`config.mk`:
```
export PLATFORM = asap7
export DESIGN_NAME = fmul32_pack_flat
export DESIGN_NICKNAME = d
export VERILOG_FILES = /design/src/rtl/fmul32_pack_if.sv /design/src/rtl/fmul32_pack.sv /design/src/flat_wrapper.sv
export SDC_FILE = /design/constraint.sdc
export NUM_CORES = 1
export LEC_CHECK = 0
export BUFFER_PORTS_ARGS = -buffer_cell BUFx2_ASAP7_75t_R
export CORE_ASPECT_RATIO = 1.4
export CORE_MARGIN = 3
export CORE_UTILIZATION = 30
export CORNER = TC
export CTS_CLUSTER_DIAMETER = 8
export CTS_CLUSTER_SIZE = 25
export DETAILED_ROUTE_END_ITERATION = 8
export HOLD_SLACK_MARGIN = 15.0
export PLACE_DENSITY_LB_ADDON = 0.25
export SLEW_MARGIN = 0
export SYNTH_ARGS = -nofsm -noshare
export SYNTH_HDL_FRONTEND = slang
export SYNTH_SLANG_ARGS = --single-unit
```
`constraint.sdc`:
```
# times in ps, capacitances in fF
create_clock -name clk -period 715 [get_ports clk]
set_input_delay 143 -clock clk [delete_from_list [all_inputs] [get_ports clk]]
set_output_delay 143 -clock clk [all_outputs]
set_load 1 [all_outputs]
```
`src/rtl/fmul32_pack_if.sv`:
```
// Valid/ready bundle between the FMUL32 classifier stage, the result packer and the output port.
interface fmul32_pack_if #(
  parameter int unsigned MARK_W = 5
);
  localparam int unsigned EXP_W  = 10;
  localparam int unsigned MANT_W = 48;

  logic              in_valid;
  logic              in_ready;
  logic              in_sign;
  logic [MARK_W-1:0] in_mark;
  logic [EXP_W-1:0]  in_exp;
  logic [MANT_W-1:0] in_mant;
  logic              out_valid;
  logic              out_ready;
  logic [31:0]       out_data;
  logic [3:0]        out_flags;

  modport master (output in_valid, in_sign, in_mark, in_exp, in_mant, out_ready,
                  input  in_ready, out_valid, out_data, out_flags);
  modport slave  (input  in_valid, in_sign, in_mark, in_exp, in_mant, out_ready,
                  output in_ready, out_valid, out_data, out_flags);
endinterface

```
`src/rtl/fmul32_pack.sv`:
```
// FMUL32 result packer: normalize, round-to-nearest-even, resolve specials, pack IEEE-754 single.
// Two-stage valid/ready pipeline; stage 2 is the output register.
module fmul32_pack #(
  parameter int unsigned MARK_W = 5
) (
  input  logic         clk,
  input  logic         rst_n,
  fmul32_pack_if.slave bus
);
  localparam int unsigned EXP_W      = 10;
  localparam int unsigned XEXP_W     = 12;
  localparam int unsigned SIG_W      = 24;
  localparam int unsigned FRAC_W     = SIG_W - 1;
  localparam int unsigned POS_ZERO   = 0;
  localparam int unsigned POS_DENORM = 1;
  localparam int unsigned POS_NORM   = 2;
  localparam int unsigned POS_INF    = 3;
  localparam int unsigned POS_NAN    = 4;

  typedef struct packed {
    logic              sign;
    logic              nan;
    logic              inf;
    logic              zero;
    logic              tiny;
    logic [XEXP_W-1:0] exp;
    logic [SIG_W-1:0]  sig;
    logic              guard;
    logic              sticky;
  } norm_t;

  logic              v1_q, v1_d, v2_q, v2_d;
  norm_t             s1_q, s1_d;
  logic [31:0]       data_q, data_d;
  logic [3:0]        flags_q, flags_d;
  logic              adv1_c, in_ready_c, ld1_c, ld2_c;
  logic              arith_c;
  logic [XEXP_W-1:0] exp_in_c;
  logic              round_up_c, carry_c;
  logic [FRAC_W-1:0] frac_c;
  logic [XEXP_W-1:0] exp_rnd_c;

  // Stage 1 may advance whenever stage 2 is empty or draining this cycle.
  assign adv1_c     = !v2_q | bus.out_ready;
  assign in_ready_c = !v1_q | adv1_c;
  assign ld1_c      = bus.in_valid & in_ready_c;
  assign ld2_c      = v1_q & adv1_c;
  assign v1_d       = ld1_c | (v1_q & !adv1_c);
  assign v2_d       = ld2_c | (v2_q & !bus.out_ready);

  // Stage 1: normalize the product; exponent widened so both +1 steps cannot wrap.
  always_comb begin
    s1_d     = s1_q;
    exp_in_c = {{(XEXP_W-EXP_W){bus.in_exp[EXP_W-1]}}, bus.in_exp};
    arith_c  = bus.in_mark[POS_NORM] | bus.in_mark[POS_DENORM] | ~|bus.in_mark;
    if (ld1_c) begin
      s1_d.sign = bus.in_sign;
      s1_d.nan  = bus.in_mark[POS_NAN];
      s1_d.inf  = bus.in_mark[POS_INF];
      s1_d.zero = bus.in_mark[POS_ZERO];
      s1_d.tiny = arith_c & !(bus.in_mant[47] | bus.in_mant[46]);
      if (bus.in_mant[47]) begin
        s1_d.sig    = bus.in_mant[47:24];
        s1_d.guard  = bus.in_mant[23];
        s1_d.sticky = |bus.in_mant[22:0];
        s1_d.exp    = exp_in_c + XEXP_W'(1);
      end else begin
        s1_d.sig    = bus.in_mant[46:23];
        s1_d.guard  = bus.in_mant[22];
        s1_d.sticky = |bus.in_mant[21:0];
        s1_d.exp    = exp_in_c;
      end
    end
  end

  // Stage 2: round, then specials override the arithmetic result in priority order.
  always_comb begin
    data_d     = data_q;
    flags_d    = flags_q;
    round_up_c = s1_q.guard & (s1_q.sticky | s1_q.sig[0]);
    carry_c    = round_up_c & (&s1_q.sig);
    frac_c     = s1_q.sig[FRAC_W-1:0] + FRAC_W'(round_up_c);
    exp_rnd_c  = s1_q.exp + XEXP_W'(carry_c);
    if (ld2_c) begin
      if (s1_q.nan) begin
        data_d  = 32'h7FC0_0000;
        flags_d = 4'b1000;
      end else if (s1_q.inf) begin
        data_d  = {s1_q.sign, 8'hFF, 23'h0};
        flags_d = 4'b0000;
      end else if (s1_q.zero) begin
        data_d  = {s1_q.sign, 31'h0};
        flags_d = 4'b0000;
      end else if (s1_q.tiny || ($signed(exp_rnd_c) <= $signed(XEXP_W'(0)))) begin
        data_d  = {s1_q.sign, 31'h0};
        flags_d = 4'b0011;
      end else if ($signed(exp_rnd_c) >= $signed(XEXP_W'(255))) begin
        data_d  = {s1_q.sign, 8'hFF, 23'h0};
        flags_d = 4'b0101;
      end else begin
        data_d  = {s1_q.sign, exp_rnd_c[7:0], frac_c};
        flags_d = {3'b000, s1_q.guard | s1_q.sticky};
      end
    end
  end

  always_ff @(posedge clk or negedge rst_n) begin
    if (!rst_n) begin
      v1_q    <= 1'b0;
      v2_q    <= 1'b0;
      s1_q    <= '0;
      data_q  <= '0;
      flags_q <= '0;
    end else begin
      v1_q    <= v1_d;
      v2_q    <= v2_d;
      s1_q    <= s1_d;
      data_q  <= data_d;
      flags_q <= flags_d;
    end
  end

  assign bus.in_ready  = in_ready_c;
  assign bus.out_valid = v2_q;
  assign bus.out_data  = data_q;
  assign bus.out_flags = flags_q;

endmodule

```
`src/flat_wrapper.sv`:
```
// flat-port wrapper written by rule: the top's interface ports become plain ports
module fmul32_pack_flat 
#(
  parameter int unsigned MARK_W = 5
)
  (clk, rst_n, bus_in_valid, bus_in_sign, bus_in_mark, bus_in_exp, bus_in_mant, bus_out_ready, bus_in_ready, bus_out_valid, bus_out_data, bus_out_flags);
  fmul32_pack_if #(.MARK_W(MARK_W)) bus_i ();
  input  logic clk;
  input  logic rst_n;
  input wire logic [$bits(bus_i.in_valid)-1:0] bus_in_valid;
  input wire logic [$bits(bus_i.in_sign)-1:0] bus_in_sign;
  input wire logic [$bits(bus_i.in_mark)-1:0] bus_in_mark;
  input wire logic [$bits(bus_i.in_exp)-1:0] bus_in_exp;
  input wire logic [$bits(bus_i.in_mant)-1:0] bus_in_mant;
  input wire logic [$bits(bus_i.out_ready)-1:0] bus_out_ready;
  output wire logic [$bits(bus_i.in_ready)-1:0] bus_in_ready;
  output wire logic [$bits(bus_i.out_valid)-1:0] bus_out_valid;
  output wire logic [$bits(bus_i.out_data)-1:0] bus_out_data;
  output wire logic [$bits(bus_i.out_flags)-1:0] bus_out_flags;
  assign bus_i.in_valid = bus_in_valid;
  assign bus_i.in_sign = bus_in_sign;
  assign bus_i.in_mark = bus_in_mark;
  assign bus_i.in_exp = bus_in_exp;
  assign bus_i.in_mant = bus_in_mant;
  assign bus_i.out_ready = bus_out_ready;
  assign bus_in_ready = bus_i.in_ready;
  assign bus_out_valid = bus_i.out_valid;
  assign bus_out_data = bus_i.out_data;
  assign bus_out_flags = bus_i.out_flags;
  fmul32_pack #(.MARK_W(MARK_W)) u_core (.clk(clk), .rst_n(rst_n), .bus(bus_i));
endmodule
```
==> Word level (Yosys, flattened, before mapping) <==
Index checks and enable logic that the tools add are counted.
Widths: inputs -> output; s select.
{ "classes": {"addsub": 3, "n_lt_le_gt_ge": 2, "muxes": 11, "bitwise": 16, "reduce_logical": 11} }
{ "ops": {"columns": ["op", "n"], "rows": [
  ["$mux 31", 4],
  ["$mux 38", 1],
  ["$mux 32", 1],
  ["$reduce_and 24->1", 1],
  ["$add 23x1->23", 1],
  ["$reduce_or 23->1", 1],
  ["$reduce_or 22->1", 1],
  ["$mux 4", 4],
  ["$add 12x1->12", 1],
  ["$ge 12x9->1 const B", 1],
  ["$le 12x1->1 const B", 1],
  ["$add 10x2->11 const B", 1],
  ["$or 1x1->1", 9],
  ["$and 1x1->1", 7],
  ["$logic_not 1->1", 6],
  ["$reduce_or 5->1", 1],
  ["$mux 3", 1],
  ["$logic_or 1x1->1", 1]
]} }
{ "word_totals": {"reg_bits": 81, "in_bits": 68, "output_inout_bits": 38, "word_cells": 56} }

==> Longest topological paths before layout <==
Gate-level depths: netlist of the first run.
{ "depth": {"word_depth": 10, "mapped_depth": 10, "ltp_nobuf": 7} }

==> Worst setup path after synthesis of the first run <==
No wires, ideal clock.
{ "synth_path": {"kind": "reg-to-reg", "from": "reg u_core.s1_q[2] (netlist bit)", "to": "reg u_core.data_q[10] (netlist: u_core.bus.out_data[10])", "setup_time_ps": 8.7, "arrival_ps": 437.1, "path_slack_ps": 269.2, "stages_incl_launch_ff": 11, "n_path_buf": 3, "synth_period_minus_slack_ps": 445.8, "cell_sequence": "DFFASRHQNx1 > OR5x1 > OR5x1 > BUFx3 > OR4x1 > BUFx6f > OR2x2 > AO222x2 > AND3x2 > BUFx3 > AO32x1"} }
{ "synth_between": {"elab_chain_cells": 10, "elab_cells_between_ends": 14} }
{ "synth_lines": {"columns": ["element", "line", "text"], "rows": [
  ["start, declared", "fmul32_pack.sv:33", "norm_t s1_q, s1_d;"],
  ["start signal, assigned", "fmul32_pack.sv:111", "s1_q <= '0;"],
  ["start signal, assigned", "fmul32_pack.sv:117", "s1_q <= s1_d;"],
  ["branches (longest 6 deep; another with $add 12x1->12)", null, null],
  ["$mux 31 *", "fmul32_pack.sv:94", "end else if (s1_q.tiny || ($signed(exp_rnd_c) <= $signed(XEXP_W'(0)))) begin"],
  ["$mux 31 *", "fmul32_pack.sv:91", "end else if (s1_q.zero) begin"],
  ["$mux 31 *", "fmul32_pack.sv:88", "end else if (s1_q.inf) begin"],
  ["$mux 32 *", "fmul32_pack.sv:85", "if (s1_q.nan) begin"],
  ["end signal, assigned", "fmul32_pack.sv:118", "data_q <= data_d;"],
  ["end, declared", "fmul32_pack.sv:34", "logic [31:0] data_q, data_d;"]
]} }
Every way passes the cells marked *.
A chain may end at the register's enable or synchronous reset.

==> Worst setup path after layout of the first run <==
{ "layout_path": {"from": "reg u_core.s1_q[2] (netlist bit)", "to": "reg u_core.data_q[2] (netlist: u_core.bus.out_data[2])"} }
The elaborated chain is that of the path after synthesis.

==> metrics, run 1 <==
critical path arrival=561 ps; cts repair resizes=0; synth warn=1; Seq cells post-synth=80; cell breakdown of the critical path=OR5x1, OR5x1, OR4x1, OR2x2, AO222x2, AND3x2, AO32x1; Max Fclk=~2000 MHz; vias per cell=between 6 and 7; Slowest-stage cell, CP=OR4x1; Psw=between 100 and 150 µW; Slew @ Worst Pin=268.1 ps; sequential element share of the synthesized area=between 40% and 50%; Bufs on Longest Clock Path=2; Max Slew Vio Count=0; cell-internal power=roughly 200 µW; IO Port Bufs=roughly 110; Final Setup Violations=0; status=finished clean; largest family of logic cells by synthesized area=compound AO/OA/AOI/OAI gates; Worst Path Buf+Inv=0; Area Overhead vs Synth=23.09%; PD cells=3912 mW/mm²; total power=about 310 µW; # hold bufs at CTS=0; Critical Path Fanout Max=15; routed wl M4=between 150 and 200 µm; RSZ-0062 raised after global routing=false; nets@finish=roughly 700; final hold violation count=0; Startpoint Class=flop; ant diodes=0; CTS buffer count=9; Antenna Nets Post-Route=0; commonest non-fill, non-tap cell in the layout=BUFx2; Die Wd=roughly 18 µm; Global Route Usage Sum=between 4 and 5%; drt total wl=1.703 mm; drt pass-1 iters=4; Post-Place Cells=739; Routability Congestion=approximately 0.53; clk_skew=between 5 and 6 ps; slowest stage delay, CP=between 80 and 90 ps; combinational share of power=a little over a quarter; clock sink count=80; WL M3=about 810 µm; class of the worst hold path=flop to flop; post-synthesis compound-gate area fraction=roughly 25%; CTS tree=done; die area=between 400 and 500 µm²; cells after synthesis=449; post-CTS setup buffers=0; detailed-route via count=about 4800; Worst-path clk slew=approximately 27 ps; number of global-route vias before repair=between 4000 and 5000; Synth area leaders=DFFASRHQNx1 (47%), NAND2x1 (6.1%), AOI21x1 (5.7%), INVx1 (4.7%), OA211x2 (4.5%); M4 usage=under 10%; sw frac=a little over a third; Data required, critical path=~770 ps; Core Box Area=between 200 and 250 µm²; largest net degree at the start of global routing=53; Distinct cells, synth=28; first-pass GRT wire length=~2.6 mm; row cnt=63; CP Capture Type=flop; crit path kind=flop to flop; half-perimeter wire length after placement=1.401 mm; Final Critical Period=roughly 500 ps; cell area after synthesis=between 60 and 70 µm²; most frequent cells in the layout=BUFx2 (105), DFFASRHQNx1 (80), TIEHIx1 (80); Slew Limit Headroom=about 16%; GR Util M3=a little under a tenth; GRT Residual Overflow=0; P_leak=roughly 52 nW; Clock Latency Late Sink=~66 ps; hold_ws=about 56 ps; Final Non-Filler Cells=between 700 and 800; Mapped Avg Cell Area=0.1448 µm²; adder-cell share of the synthesized area=0%; Worst VDD drop=around 0.0010 V; ratio of cells with drive above 1 in the final layout=33.86%; global route hottest layer=M3; CP delay by family, top=simple AND/OR/NAND/NOR gates; starting density of the core=30.91%; CTS H-Tree Depth=3; Chip Height=roughly 23 µm; Synth top area share=46.64%; M2 Resource Use GR=8.241%; Worst path most repeated cell=OR5x1; Root Buffer=BUFx4; final cycle utilization of the critical path=70.16%; clock share of power=27.5%; M2 wire length=between 500 and 600 µm; Simple-Gate Fraction of Synth Area=16.88%; xor/xnor share of the synthesized area=under 10%; Max Cap Viol=0; cell taking the most area after synthesis=DFFASRHQNx1; Wirelength per Cell=2.256 µm; number of I/O pins=106; Sequential Power Share=between 40% and 50%; DRC viols=0; initial detailed-routing violation count=67; Sum Neg Setup Slack=0 ps
[worst reg2reg max path, stage delays in order (launching register included)]
cell	delay (ps)
DFFASRHQNx1	86
OR5x1	69
OR5x1	84
OR4x1	90
OR2x2	44
AO222x2	49
AND3x2	34
AO32x1	40
[registers in the layout (all words and copies together) (netlist names)]
name	count
u_core.s1_q	42
u_core.bus.out_flags	4
u_core.v1_q	1
u_core.bus.out_data	32
u_core.bus.out_valid	1
[routing by layer]
metal | share of wire (%) | up-vias
M1 | - | 1836
M2 | 32 | 2637
M3 | 48 | 247
M4 | 11 | 79
M5 | 9.7 | 2
M6 | 0 | 0
M7 | 0 | -
[power by group through the flow]
| stage | combinational (mW) | clock, mW | sequential (mW) |
|---|---|---|---|
| 6_report | 0.0838 | 0.0860 | 0.143 |
| 5_1_grt | 0.0896 | 0.0917 | 0.145 |
| 4_1_cts | 0.0852 | 0.0876 | 0.144 |
| 3_5_place_dp | 0.0851 | 0 | 0.147 |
| 3_3_place_gp | 0.0844 | 0 | 0.146 |
| 2_1_floorplan | 0.0623 | 0 | 0.143 |
[path summary, 6_finish.rpt]
check,from,end,slack [ps],cells past startpoint
min reg2reg,u_core.bus.out_data[31],u_core.bus.out_data[31],56,1
max reg2reg,u_core.s1_q[2],u_core.bus.out_data[2],213,7
min,u_core.bus.out_data[31],u_core.bus.out_data[31],56,1
min in group asynchronous,rst_n,u_core.s1_q[34],107,1
max,u_core.s1_q[2],u_core.bus.out_data[2],213,7
max in group asynchronous,rst_n,u_core.s1_q[22],447,2
[cells in the mapped netlist, drive strengths merged]
cell type	count
DFFASRHQN	80
INV	70
NAND2	45
AOI21	32
OA211	25
AO32	24
BUF	23
OR3	18
OA21	17
XOR2	17
OAI21	16
AND3	15
OR4	13
OR2	12
AO21	11
OA222	8
NOR2	7
AND2	6
OR5	4
AO222	1
NOR3	1
OA31	1
OAI22	1
TIEHI	1
XNOR2	1
[cells by family (layout without fill, tap and decap cells)]
| kind of cell | count (synthesis) | count (layout) |
|---|---|---|
| AO/OA/AOI/OAI | 136 | 136 |
| XOR/XNOR | 18 | 18 |
| buffers and inverters | 93 | 194 |
| flip-flops | 80 | 80 |
| other | 1 | 80 |
| AND/OR/NAND/NOR | 121 | 121 |
[per-stage QoR]
step	setup WS [ps]	instance area [µm²]	util (%)
final	213.4	80.04	38.05
after global routing	200.7	80.04	38.05
after CTS	216.1	80.04	38.05
after detailed placement	218.7	78.29	37.22
after global placement	225.6	78.29	37.22
after floorplan	269.2	68.48	-
[final cells by class]
class / instances / area (µm²)
clock buffers: 10 / 1.123
clock inverters: 6 / 0.6269
fillers: 1133 / 130.3
inverters: 70 / 3.062
multi-input cells: 275 / 29.82
flip-flops and latches: 80 / 30.33
well taps: 126 / 3.674
tie cells: 80 / 3.499
repair buffers: 108 / 7.917
No activity file was read; power rests on OpenSTA's default activity.
==> run 2, diff against run 1 <==
--- a/config.mk
+++ b/config.mk
@@ -5,6 +5,7 @@
 export SDC_FILE = /design/constraint.sdc
 export NUM_CORES = 1
 export LEC_CHECK = 0
+export ABC_AREA = 1
 export BUFFER_PORTS_ARGS = -buffer_cell BUFx2_ASAP7_75t_R
 export CORE_ASPECT_RATIO = 1.4
 export CORE_MARGIN = 3
==> constraint.sdc (replaced) <==
# times in ps, capacitances in fF
create_clock -name clk -period 520 [get_ports clk]
set_input_delay 104 -clock clk [delete_from_list [all_inputs] [get_ports clk]]
set_output_delay 104 -clock clk [all_outputs]
set_load 1 [all_outputs]
==> metrics, run 2 <==
status=finished clean (unchanged); Sequential Power Share=42.0% (was 45.8%); Core Box Area=250.5 µm² (was 210.3 µm²); commonest non-fill, non-tap cell in the layout=BUFx2 (unchanged); Final Critical Period=437.4 ps (was 501.6 ps); detailed-route via count=5149 (was 4801); Final Setup Violations=0 (unchanged); total power=452.8 µW (was 313.1 µW); max reg flops=42 (unchanged); post-CTS setup buffers=0 (unchanged); RSZ-0062 raised after global routing=false (unchanged); crit path kind=flop to flop (unchanged); most frequent cells in the layout=BUFx2 (106), DFFASRHQNx1 (80), TIEHIx1 (80) (was BUFx2 (105), DFFASRHQNx1 (80), TIEHIx1 (80)); Max Fclk=2286 MHz (was 1994 MHz); Die Wd=19.48 µm (was 18.44 µm); vias per cell=5.740 (was 6.359); most common cell in the synthesized netlist=DFFASRHQNx1 (unchanged); CP Capture Type=flop (unchanged); PD cells=4927 mW/mm² (was 3912 mW/mm²); DRC viols=0 (unchanged); Slew @ Worst Pin=213.6 ps (was 268.1 ps); Max Slew Vio Count=0 (unchanged); CTS H-Tree Depth=3 (unchanged); cts repair resizes=0 (unchanged); async set-reset flop share out of synthesis=100.0% (unchanged); Root Buffer=BUFx4 (unchanged); cells after synthesis=576 (was 449); starting density of the core=30.49% (was 30.91%); cell breakdown of the critical path=NOR2x1, NAND2x1, NOR2x1, NAND2x2, NOR2x2, NAND3x2, NOR2x2, NAND2x2, NAND2x1, NAND2x1, NOR2x1, AOI21x1, NAND3x1, BUFx3, OAI21x1 (was OR5x1, OR5x1, OR4x1, OR2x2, AO222x2, AND3x2, AO32x1); Bufs on Longest Clock Path=2 (unchanged); synth warn=1 (unchanged); half-perimeter wire length after placement=1.420 mm (was 1.401 mm); Slew Limit Headroom=33.25% (was 16.20%); ratio of cells with drive above 1 in the final layout=27.27% (was 33.86%); cell-internal power=280.9 µW (was 200.2 µW); nets@finish=822 (was 692); ys flop type=DFFASRHQNx1 (unchanged); Psw=171.9 µW (was 112.9 µW); sw frac=37.96% (was 36.05%); Startpoint Class=flop (unchanged); sequential element share of the synthesized area=39.71% (was 46.64%); Critical Path Fanout Max=22 (was 15); Global Route Usage Sum=4.405% (was 4.734%); CTS tree=done (unchanged); final hold violation count=0 (unchanged); synth cell count leaders=DFFASRHQNx1 (80), INVx1 (78), NOR2x1 (76), AO21x1 (67), NAND2x1 (58) (was DFFASRHQNx1 (80), INVx1 (70), NAND2x1 (45), AOI21x1 (32), OA211x2 (25)); Area Overhead vs Synth=20.33% (was 23.09%); Data required, critical path=567 ps (was 774 ps); Worst VDD drop=0.001331 V (was 0.001008 V); class of the worst hold path=input port to flop (was flop to flop); critical path arrival=484 ps (was 561 ps); drt pass-1 iters=4 (unchanged); number of I/O pins=106 (unchanged); Routability Congestion=0.5175 (was 0.5327); initial detailed-routing violation count=56 (was 67); Worst-path clk slew=26 ps (was 27 ps); CTS buffer count=9 (unchanged); P_leak=59.74 nW (was 51.68 nW); Synth area leaders=DFFASRHQNx1 (40%), NOR2x1 (8.7%), AO21x1 (7.7%), NAND2x1 (6.6%), OAI21x1 (5.7%) (was DFFASRHQNx1 (47%), NAND2x1 (6.1%), AOI21x1 (5.7%), INVx1 (4.7%), OA211x2 (4.5%)); ant diodes=0 (unchanged); number of global-route vias before repair=4959 (was 4654); Clock Latency Late Sink=66 ps (about the same); Sum Neg Setup Slack=0 ps (unchanged); Chip Height=24.88 µm (was 23.42 µm); first-pass GRT wire length=2.682 mm (was 2.575 mm); drt total wl=1.727 mm (was 1.703 mm); Slowest-stage cell, CP=DFFASRHQNx1 (was OR4x1); Seq cells post-synth=80 (unchanged); cell taking the most area after synthesis=DFFASRHQNx1 (unchanged); Antenna Nets Post-Route=0 (unchanged); Synth top area share=39.71% (was 46.64%); IO Port Bufs=105 (unchanged); Mapped Avg Cell Area=0.1326 µm² (was 0.1448 µm²); Wirelength per Cell=1.925 µm (was 2.256 µm); combinational share of power=32.6% (was 26.8%); GRT Residual Overflow=0 (unchanged); slowest stage delay, CP=76 ps (was 89 ps); Distinct cells, synth=32 (was 28); clk_skew=4.740 ps (was 5.142 ps); row cnt=69 (was 63); clock sink count=80 (unchanged); die area=484.7 µm² (was 431.9 µm²); clock share of power=25.3% (was 27.5%); final cycle utilization of the critical path=84.12% (was 70.16%); cell area after synthesis=76.37 µm² (was 65.03 µm²); # hold bufs at CTS=0 (unchanged); largest net degree at the start of global routing=68 (was 53); Max Cap Viol=0 (unchanged); Largest Register=u_core.s1_q (unchanged)
==> run 2: changes by cell type in the layout (fill, tap and decap cells not counted), moves of 11 or more <==
cell and change:
AOI21x1 -12, NOR2x1 +69, AND2x2 +29, OA211x2 -25, NAND3x1 +16, AO32x1 -24
OAI21x1 +21, OR3x1 -11, NAND2x1 +13, AO21x1 +56
==> run 2: layer usage <==
layer	vias to the layer above	wire (µm)	share of wire (%)	GRT usage (%)
M2	2757	622	36	8.432
M4	80	163	9.4	2.088
M3	204	795	46	8.468
M5	0	147	8.5	2.682
M6	0	0	0	0
M7	-	0	0	0
M1	2108	-	-	-
==> run 2: power groups by stage <==
stage | Clock, mW | Sequential, mW | Combinational [mW]
detailed placement | 0 | 0.195 | 0.150
finish | 0.115 | 0.190 | 0.148
CTS | 0.118 | 0.191 | 0.151
global route | 0.124 | 0.192 | 0.159
global placement | 0 | 0.195 | 0.150
floorplan | 0 | 0.189 | 0.121
==> run 2: final timing paths <==
path | from | slack [ps] | endpoint | cells past startpoint
setup / recovery | u_core.s1_q[8] | 83 | u_core.bus.out_data[10] | 15
hold / removal | bus_out_ready | 46 | u_core.bus.out_valid | 2
setup reg to reg | u_core.s1_q[8] | 83 | u_core.bus.out_data[10] | 15
hold reg to reg | u_core.bus.out_flags[3] | 57 | u_core.bus.out_flags[3] | 1
max in group asynchronous | rst_n | 344 | u_core.bus.out_data[12] | 2
min in group asynchronous | rst_n | 64 | u_core.s1_q[36] | 1
==> run 2: logic make-up after synthesis <==
| group | Yosys count | share of synthesized area (%) |
|---|---|---|
| simple gates | 234 | 30.39 |
| flops | 80 | 39.71 |
| xor+xnor | 19 | 3.990 |
| buf+inv | 104 | 7.293 |
| compound gates | 138 | 18.56 |
| other cells | 1 | 0.05727 |
==> run 2: final cells by class <==
type                       count  area, µm²
fill                        1348      158.6
inverter                      79      3.470
clock buffer                  12      1.341
timing repair buffer         113      8.471
sequential                    80      30.33
multi-input combinational    391      40.43
tie                           80      3.499
tap                          138      4.024
clock inverter                 4     0.3353
==> run 2: worst max-delay path: cells and delay by family (launching register included) <==
family,cells,cell delay (ps)
buffers and inverters,1,41
AOI/OAI and AO/OA,2,40
DFF,1,76
and+or+nand+nor,12,249
==> run 2: per-stage QoR <==
| stage | hold slack [ps] | std cells | setup slack [ps] | instance area, µm² | util [%] |
|---|---|---|---|---|---|
| 2_1_floorplan | 56.15 | 655 | 118.2 | 79.83 | - |
| 3_3_place_gp | 58.57 | 881 | 79.63 | 90.22 | 36.02 |
| 3_5_place_dp | 59.00 | 881 | 79.24 | 90.22 | 36.02 |
| 4_1_cts | 42.62 | 897 | 80.00 | 91.90 | 36.69 |
| 5_1_grt | 38.27 | 897 | 54.43 | 91.90 | 36.69 |
| 6_report | 46.01 | 897 | 82.57 | 91.90 | 36.69 |
==> run 3, diff against run 2 <==
==> constraint.sdc (replaced) <==
# times in ps, capacitances in fF
create_clock -name clk -period 360 [get_ports clk]
set_input_delay 72 -clock clk [delete_from_list [all_inputs] [get_ports clk]]
set_output_delay 72 -clock clk [all_outputs]
set_load 1 [all_outputs]
==> metrics, run 3 (synthesis results as in run 2) <==
status=finished, violations left (was finished clean); failing checks=negative setup slack; initial detailed-routing violation count=73 (was 56); drt pass-1 iters=3 (was 4); WL M3=852 µm (was 795 µm); Final Setup Violations=34 (was 0); clock sink count=80 (unchanged); detailed-route via count=5410 (was 5149); Routability Congestion=0.5462 (was 0.5175); CTS buffer count=9 (unchanged); largest net degree at the start of global routing=81 (was 68); Slowest-stage cell, CP=DFFASRHQNx1 (unchanged); clk_skew=5.896 ps (was 4.740 ps); crit path kind=flop to flop (unchanged); Post-Place Cells=940 (was 881); Slew @ Worst Pin=214.3 ps (was 213.6 ps); DRC viols=0 (unchanged); slowest stage delay, CP=70 ps (was 76 ps); final cycle utilization of the critical path=107.7% (was 84.12%); reg-to-reg setup timing slack=-28 ps (was 83 ps); CP delay by family, top=simple AND/OR/NAND/NOR gates (unchanged); Wirelength per Cell=1.854 µm (was 1.925 µm); CTS tree=done (unchanged); starting density of the core=30.49% (unchanged); die area=484.7 µm² (unchanged); ant diodes=0 (unchanged); Max Fclk=2579 MHz (was 2286 MHz); IO Port Bufs=105 (unchanged); cell breakdown of the critical path=NOR2x2, NAND2x2, NOR2x1, NAND2x2, NOR2x2, BUFx3, XOR2x2, OAI21x1, NOR3x1, NAND2x1, NOR2x1, AOI21x1, NAND3x2, BUFx6f, OAI21x1 (was NOR2x1, NAND2x1, NOR2x1, NAND2x2, NOR2x2, NAND3x2, NOR2x2, NAND2x2, NAND2x1, NAND2x1, NOR2x1, AOI21x1, NAND3x1, BUFx3, OAI21x1); Max Cap Viol=0 (unchanged); Slew Limit Headroom=33.02% (was 33.25%); vias per cell=5.600 (was 5.740); Max Slew Vio Count=0 (unchanged); RSZ-0062 raised after global routing=true (was false); commonest non-fill, non-tap cell in the layout=BUFx2 (unchanged); CP Capture Type=flop (unchanged); M2 wire length=647 µm (was 622 µm); PD cells=7097 mW/mm² (was 4927 mW/mm²); number of I/O pins=106 (unchanged); number of global-route vias before repair=5338 (was 4959); row cnt=69 (unchanged); drt total wl=1.791 mm (was 1.727 mm); Data required, critical path=409 ps (was 567 ps); P_leak=71.52 nW (was 59.74 nW); PnR worst setup slack=-27.71 ps (was 82.57 ps); CTS H-Tree Depth=3 (unchanged); Global Route Usage Sum=4.539% (was 4.405%); Bufs on Longest Clock Path=2 (unchanged); Root Buffer=BUFx4 (unchanged); Critical Path Fanout Max=6 (was 22); Core Box Area=250.5 µm² (unchanged); routed wl M4=142 µm (was 163 µm); critical path arrival=436 ps (was 484 ps); Final Non-Filler Cells=966 (was 897); Chip Height=24.88 µm (unchanged); Startpoint Class=flop (unchanged); first-pass GRT wire length=2.795 mm (was 2.682 mm); max reg flops=42 (unchanged); final hold violation count=0 (unchanged); class of the worst hold path=input port to asynchronous set/reset pin (was input port to flop); Layout fillers=1360 (was 1348); ratio of cells with drive above 1 in the final layout=34.18% (was 27.27%); Die Wd=19.48 µm (unchanged); Clock Latency Late Sink=67 ps (was 66 ps); Worst-path clk slew=27 ps (was 26 ps); half-perimeter wire length after placement=1.474 mm (was 1.420 mm); Post-Route Utilization=39.54% (was 36.69%); nets@finish=891 (was 822); Final Critical Period=387.7 ps (was 437.4 ps); Largest Register=u_core.s1_q (unchanged); Area Overhead vs Synth=29.69% (was 20.33%); total power=702.9 µW (was 452.8 µW); Worst VDD drop=0.001723 V (was 0.001331 V); most frequent cells in the layout=BUFx2 (106), DFFASRHQNx1 (80), TIEHIx1 (80) (unchanged); GRT Residual Overflow=0 (unchanged); Antenna Nets Post-Route=0 (unchanged); Worst Path Buf+Inv=2 (was 1)
run 3: cell count changes in the layout (fill, tap and decap cells not counted), moves of 3 or more:
cell     previous run  this run
BUFx3               6        64
BUFx6f              2        10
INVx4               3         0
NAND2x1            58        55
NAND2x2             5         8
run 3: per-layer routing:
metal	track usage (%)	share of wire, %
M2	8.690	36
M3	9.070	48
M4	1.850	7.9
M5	2.609	8.3
M6	0	0
M7	0	0
run 3: per-stage QoR:
stage / area, µm² / hold WS, ps / TNS (ps) / setup slack (ps)
floorplan: 79.97 / 50.84 / -1169 / -37.63
global placement: 95.94 / 59.27 / -722.4 / -26.10
CTS: 98.66 / 18.53 / -812.3 / -29.25
finish: 99.04 / 20.45 / -765.0 / -27.71
detailed placement: 95.94 / 60.15 / -911.1 / -32.10
global route: 99.04 / 16.93 / -1476 / -49.11
run 3: final cells by class:
cell class	count	area, µm²	area share [%]
Tap cell	138	4.024	4.063
Clock inverter	5	0.4666	0.4711
Inverter	79	3.514	3.548
Tie cell	80	3.499	3.533
Timing Repair Buffer	182	15.10	15.25
Clock buffer	11	1.298	1.310
Multi-Input combinational cell	391	40.81	41.20
Sequential cell	80	30.33	30.62
run 3: final timing paths:
check | to | cells past startpoint | start
max in group asynchronous | u_core.s1_q[9] | 2 | rst_n
hold / removal | u_core.bus.out_data[25] | 2 | rst_n
hold reg to reg | u_core.bus.out_flags[3] | 1 | u_core.bus.out_flags[3]
setup / recovery | u_core.bus.out_data[11] | 15 | u_core.s1_q[7]
setup reg to reg | u_core.bus.out_data[11] | 15 | u_core.s1_q[7]
min in group clk | u_core.v1_q | 2 | bus_in_valid
run 3: where the power goes:
group	total, mW	switching [mW]	internal, mW
combinational	0.270	0.143	0.127
sequential	0.260	0.0212	0.239
clock	0.173	0.0994	0.0736
total	0.703	0.263	0.440
run 3: timing repair:
action | CTS | global route
hold buffers | 1 | 0
setup buffers | 5 | 1
endpoints found under the setup margin | 34 | 34
hold endpoints to repair | 1 | 0
pin swaps | 12 | 4
cloned | 2 | 1
resized for setup | 8 | 6
